### src/rtl/sam_arith_dispatch.sv
// Opcode dispatcher: decodes a 16-bit opcode, issues operands from an
// 8-entry register file to an external arithmetic unit and writes the result back.
module sam_arith_dispatch #(
  parameter int TGT_BITS = 32
) (
  input  logic                clk,
  input  logic                rsta,
  input  logic                opValid,
  input  logic [15:0]         opcode,
  output logic                opReady,
  output logic                arithGo,
  output logic [4:0]          arithSubOp,
  output logic [TGT_BITS-1:0] arithLeft,
  output logic [TGT_BITS-1:0] arithRite,
  input  logic [TGT_BITS:0]   arithWord,
  input  logic                arithCarry,
  output logic                done,
  output logic                illegal,
  output logic                carryF,
  output logic                zeroF,
  input  logic                regWrEn,
  input  logic [2:0]          regWrAddr,
  input  logic [TGT_BITS-1:0] regWrData,
  input  logic [2:0]          regRdAddr,
  output logic [TGT_BITS-1:0] regRdData
);

  typedef enum logic [1:0] {IDLE, ISSUE, WAIT, WB} state_t;

  localparam logic [4:0] LEGAL_TAG = 5'b11000;
  localparam logic [4:0] SUB_CMP   = 5'd4;

  state_t              state_q, state_d;
  logic [2:0]          dreg_q, sreg_q;
  logic [4:0]          subop_q;
  logic [TGT_BITS-1:0] left_q, rite_q;
  logic                illegal_q, carry_q, zero_q;
  logic [TGT_BITS-1:0] regs_q [8];
  logic [7:0]          reg_we;
  logic [TGT_BITS-1:0] reg_wdata [8];

  logic [2:0] op_dreg, op_sreg;
  logic [4:0] op_subop, op_tag;
  logic       op_legal, accept, host_wr, wb_wr;

  // The top bit of the arithmetic word is not part of the result; carry comes from arithCarry.
  logic unused_word_msb;
  assign unused_word_msb = arithWord[TGT_BITS];

  assign op_dreg  = opcode[15:13];
  assign op_subop = opcode[12:8];
  assign op_sreg  = opcode[7:5];
  assign op_tag   = opcode[4:0];
  assign op_legal = (op_tag == LEGAL_TAG) && !op_subop[4];

  assign opReady = (state_q == IDLE) && !rsta;
  assign accept  = opValid && opReady;
  assign host_wr = regWrEn && (state_q == IDLE) && !rsta;
  assign wb_wr   = (state_q == WAIT) && (subop_q != SUB_CMP);

  always_comb begin
    state_d = state_q;
    case (state_q)
      IDLE:    if (accept && op_legal) state_d = ISSUE;
      ISSUE:   state_d = WAIT;
      WAIT:    state_d = WB;
      WB:      state_d = IDLE;
      default: state_d = IDLE;
    endcase
  end

  always_ff @(posedge clk) begin
    if (rsta) begin
      state_q   <= IDLE;
      dreg_q    <= '0;
      sreg_q    <= '0;
      subop_q   <= '0;
      left_q    <= '0;
      rite_q    <= '0;
      illegal_q <= 1'b0;
      carry_q   <= 1'b0;
      zero_q    <= 1'b0;
    end else begin
      state_q   <= state_d;
      illegal_q <= accept && !op_legal;
      if (accept) begin
        dreg_q  <= op_dreg;
        subop_q <= op_subop;
        sreg_q  <= op_sreg;
      end
      // Operands are frozen at the end of ISSUE so the write-back cannot disturb them.
      if (state_q == ISSUE) begin
        left_q <= regs_q[0];
        rite_q <= regs_q[sreg_q];
      end
      if (state_q == WAIT) begin
        carry_q <= arithCarry;
        zero_q  <= (arithWord[TGT_BITS-1:0] == '0);
      end
    end
  end

  // Host writes and write-back never coincide: host writes are only honoured in IDLE.
  for (genvar gi = 0; gi < 8; gi++) begin : g_reg_wr
    assign reg_we[gi]    = (host_wr && (regWrAddr == 3'(gi))) || (wb_wr && (dreg_q == 3'(gi)));
    assign reg_wdata[gi] = host_wr ? regWrData : arithWord[TGT_BITS-1:0];
  end

  always_ff @(posedge clk) begin
    for (int i = 0; i < 8; i++) begin
      if (rsta) begin
        regs_q[i] <= '0;
      end else if (reg_we[i]) begin
        regs_q[i] <= reg_wdata[i];
      end
    end
  end

  assign regRdData = regs_q[regRdAddr];

  assign arithGo    = (state_q == ISSUE) && !rsta;
  assign done       = (state_q == WB) && !rsta;
  assign illegal    = illegal_q && !rsta;
  assign carryF     = carry_q && !rsta;
  assign zeroF      = zero_q && !rsta;
  assign arithSubOp = ((state_q != IDLE) && !rsta) ? subop_q : 5'd0;

  always_comb begin
    arithLeft = '0;
    arithRite = '0;
    if (!rsta) begin
      if (state_q == ISSUE) begin
        arithLeft = regs_q[0];
        arithRite = regs_q[sreg_q];
      end else if (state_q == WAIT || state_q == WB) begin
        arithLeft = left_q;
        arithRite = rite_q;
      end
    end
  end

endmodule

### config.mk
export PLATFORM = asap7
export DESIGN_NAME = sam_arith_dispatch
export DESIGN_NICKNAME = d
export VERILOG_FILES = /design/src/rtl/sam_arith_dispatch.sv
export SDC_FILE = /design/constraint.sdc
export NUM_CORES = 1
export LEC_CHECK = 0
export BUFFER_PORTS_ARGS = -buffer_cell BUFx2_ASAP7_75t_R
export CORE_MARGIN = 2.5
export CORE_UTILIZATION = 50
export CORNER = BC
export DETAILED_ROUTE_END_ITERATION = 10
export GPL_TIMING_DRIVEN = 0
export PLACE_DENSITY = 0.74
export SYNTH_ARGS = -nofsm -noshare
export SYNTH_HDL_FRONTEND = slang
export SYNTH_SLANG_ARGS = --single-unit
### constraint.sdc
# times in ps, capacitances in fF
create_clock -name clk -period 410 [get_ports clk]
set_input_delay 123 -clock clk [delete_from_list [all_inputs] [get_ports clk]]
set_output_delay 123 -clock clk [all_outputs]
set_load 1 [all_outputs]
; After elaboration in Yosys (flattened, before gate mapping)
; Memories as Yosys holds them, arrays and structs flattened. A register that Yosys moved wholly into a read port is not among the register bits.
; Cells that the tools add are included.
[totals]
regBits = 80
ramBits = 256
inputBits = 92
out_inout_bits = 107
wordCells = 131
mem_count = 1
[mem_list]
columns = name, words, width, read_ports, rd_ports_with_merged_regs, write_ports, line
row1 = regs_q, 8, 32, 3, 1, 8, 38  ; logic [TGT_BITS-1:0] regs_q [8];
[classes]
eq_ne = 20
muxes = 46
bitwise_logic = 8
n_reduce_logical = 47
[op_table]
columns = operator, n
row1 = $mux W32, 15
row2 = $logic_not A32 Y1, 1
row3 = $logic_and A1 B1 Y1, 30
row4 = $mux W1, 26
row5 = $eq A3 B3 Y1 const B, 8
row6 = $eq A3 B2 Y1 const B, 4
row7 = $logic_or A1 B1 Y1, 9
row8 = $or A1 B1 Y1, 8
row9 = $pmux W2 S4, 1
row10 = $eq A3 B1 Y1 const B, 2
row11 = $logic_not A3 Y1, 2
row12 = $mux W3, 2
row13 = $eq A5 B5 Y1 const B, 1
row14 = $mux W5, 1
row15 = $ne A5 B3 Y1 const B, 1
row16 = $eq A2 B2 Y1 const B, 2
row17 = $logic_not A1 Y1, 3
row18 = $eq A2 B1 Y1 const B, 1
row19 = $logic_not A2 Y1, 1
row20 = $mux W2, 1
row21 = $ne A2 B1 Y1 const B, 1
row22 = $reduce_bool A2 Y1, 1

; Longest topological paths before layout
; Gate-level depths: netlist of run 1.
[depth]
ltp_word = 9
depth_mapped = 7
mapped_depth_nobuf = 4

; Worst setup path after synthesis of run 1
; Ideal clock, no wire load.
[synth_path]
path_type = in2out
start = in regRdAddr[1]
end = out regRdData[17]
t_arrival_ps = 257.6
required_time_ps = 287.0
path_slack_ps = 29.4
cell_stages = 7
n_path_buf = 3
path_cell_list = BUFx2 > BUFx2 > BUFx2 > NAND2x1 > OA211x2 > AO21x1 > OA21x2
[synth_between]
elab_chain_len = 1
[synth_rtl]
columns = item, line
row1 = from (decl), 24  ; input logic [2:0] regRdAddr,
row2 = $mem_v2 Z8 W32, n/a
row3 = to (decl), 25  ; output logic [TGT_BITS-1:0] regRdData
; Every way passes these cells.

; Worst setup path in the final report of run 1
[layout_path]
start = in regRdAddr[1]
end = out regRdData[7]
; Same word-level chain as after synthesis.

==> key figures, run 1 <==
Pwr
  – Post-route total power: 2.88 mW
  – Peak supply drop: 4.00 mV
  – Share of power burned in registers: 44.9%
  – Combinational share of power: 20.1%
  – Internal: 2.05 mW
  – Lkg Pwr: 245 nW
  – PwrDens: 7950 nW/um^2
  – Sw frac: 28.7%
  – Clock power frac: 35.0%
  – P_sw: 0.826 mW

Timing
  – Max frequency: 2440 MHz
  – Final setup violation count: 2
  – Max Clock Skew: 9.32 ps
  – Worst-Margin Slew: 66.7 ps
  – Fin Setup TNS: -0.913 ps
  – Relative slew slack: 79.1%
  – RSZ-0062 raised after global routing: yes
  – Max-slew violations: 0
  – Worst Setup Slack, final: -0.665 ps
  – Post-layout min period: 411 ps
  – Final Cycle Share: 100%
  – Final Hold Fails: 0

CTS
  – CTS tree: done
  – Clock Latency Late Sink: 74 ps
  – CTS root buf: BUFx8
  – Max clock buf depth: 3
  – Clk pin slew, worst setup/hold paths: 13 ps
  – H-tree lvl count: 1
  – Clock Sinks: 339
  – CTS buffer count: 20

Cells and area
  – Synth-to-Final Area Change: 9.24%
  – Fillers: 3453
  – Number of diodes: 0
  – Nets@finish: 2955
  – Layout cell share with drive strength beyond 1: 45.0%

Logic synthesis
  – Cell taking the most area after synthesis: DFFHQNx1
  – Syn_area_per_cell: 0.125 um^2
  – Top-count cell post-synth: DFFHQNx1
  – Sequential element share of the synthesized area: 29.8%
  – Syn_nets: 2737
  – Yosys cell types: 34
  – Largest cells by area after synthesis: DFFHQNx1, OA211x2, AOI221x1, AO21x1, BUFx2
  – Synthesis-stage register bit count: 339
  – Yosys warns: 1
  – Mapped Area: 332 um^2
  – Ys flop type: DFFHQNx1
  – Top cell type's share of synthesized area: 29.8%
  – Post-synth top cells: DFFHQNx1, OA211x2, BUFx2
  – Post-Syn Instances: 2645
  – Async SR Flop Fraction: 0%

Global route
  – First-pass GRT wire length: 14700 um
  – Global router's overall resource usage: 12.5%
  – Vias in the first global route: 24700
  – Largest net degree at the start of global routing: 23
  – GRT Residual Overflow: 0

Floorplan
  – IO Pins: 199
  – Core Area: 652 um^2
  – Initial Util: 50.8%
  – DIE WIDTH: 30.8 um
  – Height of the die: 30.8 um
  – Core Rows: 94
  – DIE AREA: 946 um^2

Placement
  – Detailed-placement wirelength estimate: 8390 um
  – # port buffers: 194
  – Routability Congestion: 0.647

Detailed routing
  – Drt initial violations: 701
  – Post-Route WL: 10400 um
  – M3 WL: 4950 um
  – # DRC: 0
  – Pre-antenna DRT Iters: 5
  – Drt via density: 9.01
  – Total number of vias: 28000
  – Post-route ant nets: 0
  – Wire length per cell: 3.33 um
  – M2 Wirelength: 3410 um
  – M4 WL post-DR: 1460 um

Critical path
  – Worst Path Max Fanout: 10
  – Crit path launch type: input port
  – Required time of the critical path: 287 ps
  – Crit path kind: in -> out
  – CP Data Arrival Time: 288 ps
  – Crit end category: output pin

Run status
  – Status: finished, violations left
  – Failing checks: negative setup slack

Min path
  – Hold Path Class: reg -> reg

Run
  – Max-cap violation count: 0
[power by group through the flow]
| stage | clock [mW] | combinational [mW] | sequential, mW |
|---|---|---|---|
| after CTS | 0.999 | 0.566 | 1.30 |
| final | 1.01 | 0.578 | 1.29 |
| after global placement | 0 | 0.553 | 1.34 |
| after global routing | 1.04 | 0.592 | 1.29 |
| after detailed placement | 0 | 0.563 | 1.34 |
| after floorplan | 0 | 0.439 | 1.33 |
[worst max-delay path, stage by stage]
cell     delay (ps)
BUFx2            21
INVx1            23
BUFx2            27
OA211x2          30
OR3x1            25
OA21x2           17
BUFx2            15
[layout by cell type (no fill, tap or decap), drive strengths merged]
cell type  synthesis  final
AO21             387    387
OR3               66     66
AND3               2      2
OA211            300    300
OA31              34     34
AO31               2      2
INV              214    214
AND5               1      1
AND2              69     69
DFFHQN           339    339
AOI221           160    160
BUF              333    562
OR5                8      8
AOI21              1      1
NOR2             172    172
NAND2            178    178
OAI22             64     64
NAND3              1      1
OA21              64     64
AO32              68     68
OR2              130    130
OR4               10     10
OAI21              4      4
CKINVDC            0      1
AND4              38     38
[stage by stage]
stage                     hold slack, ps  setup WS (ps)  std cells  instance area (um^2)  util [%]
after detailed placement            37.6          -13.0       3075                   353      54.1
final                               38.1         -0.665       3111                   362      55.5
after global placement              37.6          -13.4       3075                   353      54.1
after floorplan                     36.8           29.4       2645                   332         -
after CTS                           38.2          -3.38       3110                   362      55.4
after global routing                38.7         -0.696       3111                   362      55.5
[final cells by class]
class                   instances  area, um^2  area share [%]
clock inverters                 1       0.350          0.0966
multi-input cells            1759         196            54.0
inverters                     214        9.46            2.61
repair buffers                198        14.5            4.00
well taps                     236        6.88            1.90
plain buffers                 331        28.6            7.88
clock buffers                  33        7.95            2.19
flip-flops and latches        339        98.9            27.3
[logic make-up after synthesis]
| kind of cell | share of synthesized area, % |
|---|---|
| compound gates | 40.9 |
| buf+inv | 11.2 |
| flops | 29.8 |
| simple gates | 18.2 |
[final timing paths]
| path | startpoint | slack [ps] | to | cells after the start |
|---|---|---|---|---|
| min | left_q[30] | 38 | left_q[30] | 1 |
| max reg2reg | state_q[1] | 174 | regs_q[2][19] | 7 |
| min reg2reg | left_q[30] | 38 | left_q[30] | 1 |
| max | regRdAddr[1] | -0.7 | regRdData[7] | 7 |
[per-layer routing]
metal	up-vias	track usage [%]	part of all wire (%)
M1	9966	-	-
M2	15300	27.4	33
M3	2417	25.5	48
M4	336	4.11	14
M5	6	3.89	5.2
M6	0	0	0.029
M7	-	0	0
[sequential cells by signal (all words and copies together), names as in the netlist, named ones only]
signal / flops
sreg_q: 3
subop_q: 5
dreg_q: 3
rite_q: 32
carry_q: 1
state_q: 2
regs_q: 256
zero_q: 1
left_q: 32
illegal_q: 1
[repair_timing]
action,in CTS,in global routing
hold buffers,0,0
resized for setup,28,27
setup buffers,2,1
setup endpoints to repair,102,89
cloned,0,1
endpoints found under the hold margin,0,0
pin swaps,0,3
Power figures use the tool's default switching activity.
==> run 2: changes to the inputs <==
--- a/config.mk
+++ b/config.mk
@@ -6,12 +6,14 @@
 export NUM_CORES = 1
 export LEC_CHECK = 0
 export BUFFER_PORTS_ARGS = -buffer_cell BUFx2_ASAP7_75t_R
+export CELL_PAD_IN_SITES_DETAIL_PLACEMENT = 1
+export CELL_PAD_IN_SITES_GLOBAL_PLACEMENT = 2
 export CORE_MARGIN = 2.5
-export CORE_UTILIZATION = 50
+export CORE_UTILIZATION = 40
 export CORNER = BC
 export DETAILED_ROUTE_END_ITERATION = 10
 export GPL_TIMING_DRIVEN = 0
-export PLACE_DENSITY = 0.74
+export PLACE_DENSITY = 0.86
 export SYNTH_ARGS = -nofsm -noshare
 export SYNTH_HDL_FRONTEND = slang
 export SYNTH_SLANG_ARGS = --single-unit
==> run 2 against run 1 <==
  * The run now ends clean
  * Combinational power increased by 2%
  * Clock skew is 0.69 ps higher
  * Sequential share of layout area shrank 0.17 points
  * Maximum frequency rose by 0.51%
  * Hold slack worse by 0.20 ps
  * Die area up 21%
  * Sequential power about the same
  * Design area up 0.64%
  * Count of clock-buffer cells in the layout decreased by 5
  * Critical path depth stayed put
  * Largest cell class unchanged
==> key figures, run 2 (synthesis gave the netlist of run 1 again) <==
Detailed routing
  – Pre-antenna DRT Iters: 5
  – M4 WL post-DR: 1190 um
  – Post-route ant nets: 0
  – M2 Wirelength: 4210 um
  – Total number of vias: 28100
  – Drt initial violations: 681
  – Drt via density: 8.95
  – # DRC: 0
  – Wire length per cell: 3.66 um
  – Post-Route WL: 11500 um
  – M3 WL: 5620 um

Cells and area
  – Top flop regs: regs_q: 256 flops, left_q: 32 flops, rite_q: 32 flops
  – Number of diodes: 0
  – Synth-to-Final Area Change: 9.94%
  – Most frequent cells in the layout: BUFx2, DFFHQNx1, OA211x2, AO21x1, INVx1
  – Max reg flops: 256
  – Nets@finish: 2955
  – Fin area: 365 um^2
  – Layout cell share with drive strength beyond 1: 45.0%
  – Top reg by flops: regs_q
  – Commonest non-fill, non-tap cell in the layout: BUFx2

Critical path
  – Buf/Inv on CP: 5
  – Required time of the critical path: 287 ps
  – Crit path launch type: input port
  – Crit end category: output pin
  – Crit path kind: in -> out
  – CP Data Arrival Time: 286 ps
  – Worst path top cell family by delay: buffers and inverters
  – Worst Path Max Fanout: 10
  – CP max stage delay: 29 ps
  – CP max stage cell: BUFx2
  – Crit-path cells: BUFx3, BUFx6f, BUFx3, BUFx2, AO21x1, OA21x2, BUFx2

Min path
  – Hold Path Class: reg -> reg

CTS
  – Clock Latency Late Sink: 74 ps
  – CTS buffer count: 20
  – Clock Sinks: 339
  – H-tree lvl count: 1
  – Clk pin slew, worst setup/hold paths: 13 ps
  – CTS tree: done
  – Max clock buf depth: 3
  – CTS root buf: BUFx8

Timing
  – Relative slew slack: 78.4%
  – Fin Setup TNS: 0 ps
  – Max-slew violations: 0
  – Max Clock Skew: 10.0 ps
  – Post-layout min period: 409 ps
  – RSZ-0062 raised after global routing: yes
  – Max frequency: 2450 MHz
  – Final Hold Fails: 0
  – Worst Setup Slack, final: 1.42 ps
  – Worst-Margin Slew: 69.0 ps
  – Final Cycle Share: 99.7%
  – Final setup violation count: 0

Placement
  – Routability Congestion: 0.626
  – Detailed-placement wirelength estimate: 9380 um
  – # port buffers: 194
  – Placed Area: 354 um^2
  – Setup slack after placement: -22.5 ps

Global route
  – Global router's overall resource usage: 11.4%
  – First-pass GRT wire length: 16100 um
  – Largest net degree at the start of global routing: 25
  – GRT Residual Overflow: 0
  – Vias in the first global route: 25700

Pwr
  – Internal: 2.13 mW
  – P_sw: 0.859 mW
  – Clock power frac: 37.0%
  – Lkg Pwr: 247 nW
  – PwrDens: 8200 nW/um^2
  – Sw frac: 28.7%
  – Peak supply drop: 4.83 mV
  – Share of power burned in registers: 43.2%
  – Combinational share of power: 19.7%

Floorplan
  – Core Rows: 105
  – Height of the die: 33.8 um
  – DIE WIDTH: 33.8 um
  – DIE AREA: 1140 um^2
  – IO Pins: 199
  – Core Area: 814 um^2
  – Initial Util: 40.7%

Run
  – Max-cap violation count: 0

Run status
  – Status: finished clean
==> run 2: path summary, 6_finish.rpt <==
path	end	slack (ps)	start	depth (start not counted)
max	regRdData[6]	1	regRdAddr[0]	7
min	left_q[28]	38	left_q[28]	1
max reg2reg	regs_q[2][19]	172	state_q[1]	7
min reg2reg	left_q[28]	38	left_q[28]	1
==> run 2: stage by stage <==
stage	cells	total power, mW	hold slack [ps]	util, %
3_5_place_dp	3102	1.91	37.7	43.4
6_report	3139	2.99	37.9	44.8
3_3_place_gp	3102	1.90	37.6	43.4
4_1_cts	3139	2.98	38.3	44.7
5_1_grt	3139	3.04	39.3	44.8
2_1_floorplan	2645	1.77	36.8	-
==> run 2: power by group through the flow <==
stage / Clock (mW) / Combinational [mW] / Sequential, mW
2_1_floorplan: 0 / 0.439 / 1.33
3_3_place_gp: 0 / 0.564 / 1.34
3_5_place_dp: 0 / 0.574 / 1.34
4_1_cts: 1.11 / 0.580 / 1.29
5_1_grt: 1.14 / 0.606 / 1.29
6_report: 1.11 / 0.590 / 1.29
==> run 2: cell type report <==
type                    instances  area [um^2]
flip-flops and latches        339         98.9
plain buffers                 331         29.2
well taps                     263         7.67
inverters                     214         9.49
multi-input cells            1759          196
repair buffers                198         14.5
fillers                      5266          450
clock buffers                  28         8.63
clock inverters                 7        0.569
==> run 2: timing repair <==
item	in CTS	in global routing
gates resized for setup	48	31
setup endpoints to repair	103	55
setup buffers	3	0
endpoints found under the hold margin	0	0
pin swaps	3	4
cloned	1	0
hold buffers	0	0
==> run 2: layer usage <==
layer | GRT usage, % | part of all wire (%) | vias up
M2 | 25.4 | 37 | 16100
M1 | - | - | 9967
M6 | 0 | 0.026 | 0
M3 | 23.8 | 49 | 1792
M5 | 2.95 | 4.1 | 2
M4 | 3.12 | 10 | 249
M7 | 0 | 0 | -
==> run 3: changes to the inputs <==
--- a/config.mk
+++ b/config.mk
@@ -8,11 +8,13 @@
 export BUFFER_PORTS_ARGS = -buffer_cell BUFx2_ASAP7_75t_R
 export CELL_PAD_IN_SITES_DETAIL_PLACEMENT = 1
 export CELL_PAD_IN_SITES_GLOBAL_PLACEMENT = 2
+export CORE_ASPECT_RATIO = 0.7
 export CORE_MARGIN = 2.5
 export CORE_UTILIZATION = 40
 export CORNER = BC
 export DETAILED_ROUTE_END_ITERATION = 10
 export GPL_TIMING_DRIVEN = 0
+export HOLD_SLACK_MARGIN = 3.0
 export PLACE_DENSITY = 0.86
 export SYNTH_ARGS = -nofsm -noshare
 export SYNTH_HDL_FRONTEND = slang
==> run 3 against run 2 <==
  * The run now ends with negative setup slack unresolved
  * Register-to-register slack barely moved
  * Clock skew is 1.3 ps lower
  * Sequential cell count unchanged
  * Critical path type unchanged
  * Largest cell class unchanged
==> key figures, run 3 (synthesis gave the netlist of run 1 again) <==
Run status
  – Status: finished, violations left
  – Failing checks: negative setup slack

Cells and area
  – Commonest non-fill, non-tap cell in the layout: BUFx2
  – Fillers: 5217
  – Nets@finish: 2959
  – Synth-to-Final Area Change: 9.86%
  – Number of diodes: 0
  – Most frequent cells in the layout: BUFx2, DFFHQNx1, OA211x2, AO21x1, INVx1
  – Max reg flops: 256
  – Top flop regs: regs_q: 256 flops, left_q: 32 flops, rite_q: 32 flops
  – Layout cell share with drive strength beyond 1: 45.1%
  – Top reg by flops: regs_q

CTS
  – H-tree lvl count: 1
  – CTS root buf: BUFx8
  – Post-CTS Hold Buffers: 0
  – CTS buffer count: 19
  – Max clock buf depth: 3
  – Clock Latency Late Sink: 74 ps
  – CTS tree: done
  – Clock Sinks: 339
  – Clk pin slew, worst setup/hold paths: 14 ps

Detailed routing
  – Total number of vias: 28900
  – Wire length per cell: 3.78 um
  – # DRC: 0
  – Post-Route WL: 11700 um
  – Post-route ant nets: 0
  – Pre-antenna DRT Iters: 4
  – Drt via density: 9.31
  – Drt initial violations: 629

Global route
  – First-pass GRT wire length: 16200 um
  – Vias in the first global route: 25400
  – Largest net degree at the start of global routing: 26
  – Global router's overall resource usage: 11.5%
  – GRT Residual Overflow: 0

Timing
  – Relative slew slack: 77.4%
  – Hold Slack: 37.9 ps
  – RSZ-0062 raised after global routing: yes
  – Final Hold Fails: 0
  – Worst Setup Slack, final: -0.134 ps
  – Final setup violation count: 1
  – Worst-Margin Slew: 72.4 ps
  – Final Cycle Share: 100%
  – Max frequency: 2440 MHz
  – Max-slew violations: 0
  – Post-layout min period: 410 ps
  – Max Clock Skew: 8.69 ps

Pwr
  – Post-route total power: 2.94 mW
  – PwrDens: 8070 nW/um^2
  – Lkg Pwr: 249 nW
  – Peak supply drop: 4.28 mV

Placement
  – Routability Congestion: 0.651
  – Detailed-placement wirelength estimate: 9580 um
  – # port buffers: 194

Critical path
  – Crit-path cells: BUFx2, BUFx6f, BUFx3, OA211x2, AO21x1, OA21x2, BUFx2
  – CP Data Arrival Time: 287 ps
  – CP max stage delay: 27 ps
  – CP max stage cell: OA211x2
  – Required time of the critical path: 287 ps
  – R2R depth: 7
  – Crit path kind: in -> out
  – Critical Path Most Common Cell: BUFx2
  – Worst Path Max Fanout: 10
  – Crit end category: output pin
  – Crit path launch type: input port

Floorplan
  – IO Pins: 199
  – Height of the die: 29.1 um
  – Core Rows: 88
  – Core Area: 816 um^2
  – DIE WIDTH: 39.4 um
  – DIE AREA: 1150 um^2
  – Initial Util: 40.6%

Run
  – Max-cap violation count: 0

Min path
  – Hold Path Stages: 1
  – Hold Path Class: reg -> reg
## run 3: cell types whose count changed in the layout (fill, tap and decap cells not counted), sizes merged
cell,previous run,this run
BUF,557,561
INV,221,219
CKINVDC,0,1
## run 3: worst max-delay path, delay by kind of cell
| family | cells | cell delay (ps) |
|---|---|---|
| AOI/OAI and AO/OA | 3 | 68 |
| buffers and inverters | 4 | 86 |
## run 3: final cells by class
type                    count  area [um^2]  area share [%]
plain buffers             332         30.0            8.23
clock inverters             5        0.773           0.212
multi-input cells        1759          196            53.7
repair buffers            201         14.9            4.09
well taps                 221         6.44            1.77
repair inverters            1       0.0875          0.0240
flip-flops and latches    339         98.9            27.1
clock buffers              28         7.98            2.19
inverters                 214         9.56            2.62
## run 3: path summary, 6_finish.rpt
path / from / slack (ps) / endpoint
setup / recovery: regRdAddr[1] / -0.1 / regRdData[31]
hold / removal: left_q[1] / 38 / left_q[1]
setup reg to reg: state_q[1] / 173 / regs_q[2][17]
hold reg to reg: left_q[1] / 38 / left_q[1]
## run 3: where the power goes
part	total [mW]	internal, mW	switching [mW]
logic	0.601	0.249	0.352
clock network	1.05	0.563	0.486
registers	1.29	1.27	0.0188
## run 3: what timing repair did
item                       CTS  global route
setup endpoints to repair   96            64
cloned                       1             4
setup buffers                3             0
pin swaps                    3            14
gates resized for setup     51            61
## run 3: per-layer routing
layer / vias to the layer above / track usage [%] / routed length (um)
M1: 9974 / - / -
M2: 16400 / 28.8 / 4670
M3: 2227 / 21.2 / 5060
M4: 265 / 3.60 / 1540
M5: 2 / 2.58 / 442
M6: 2 / 0 / 0
M7: - / 0 / 3
## run 3: stage by stage
stage | std cells | utilization [%] | TNS (ps) | cell area [um^2] | setup slack [ps]
after CTS | 3096 | 44.4 | 0 | 362 | 0.173
after detailed placement | 3060 | 43.2 | -708 | 352 | -25.5
final | 3100 | 44.7 | -0.134 | 364 | -0.134
after floorplan | 2645 | - | 0 | 332 | 29.4
after global routing | 3100 | 44.7 | -26.2 | 364 | -4.97
after global placement | 3060 | 43.2 | -591 | 352 | -22.4
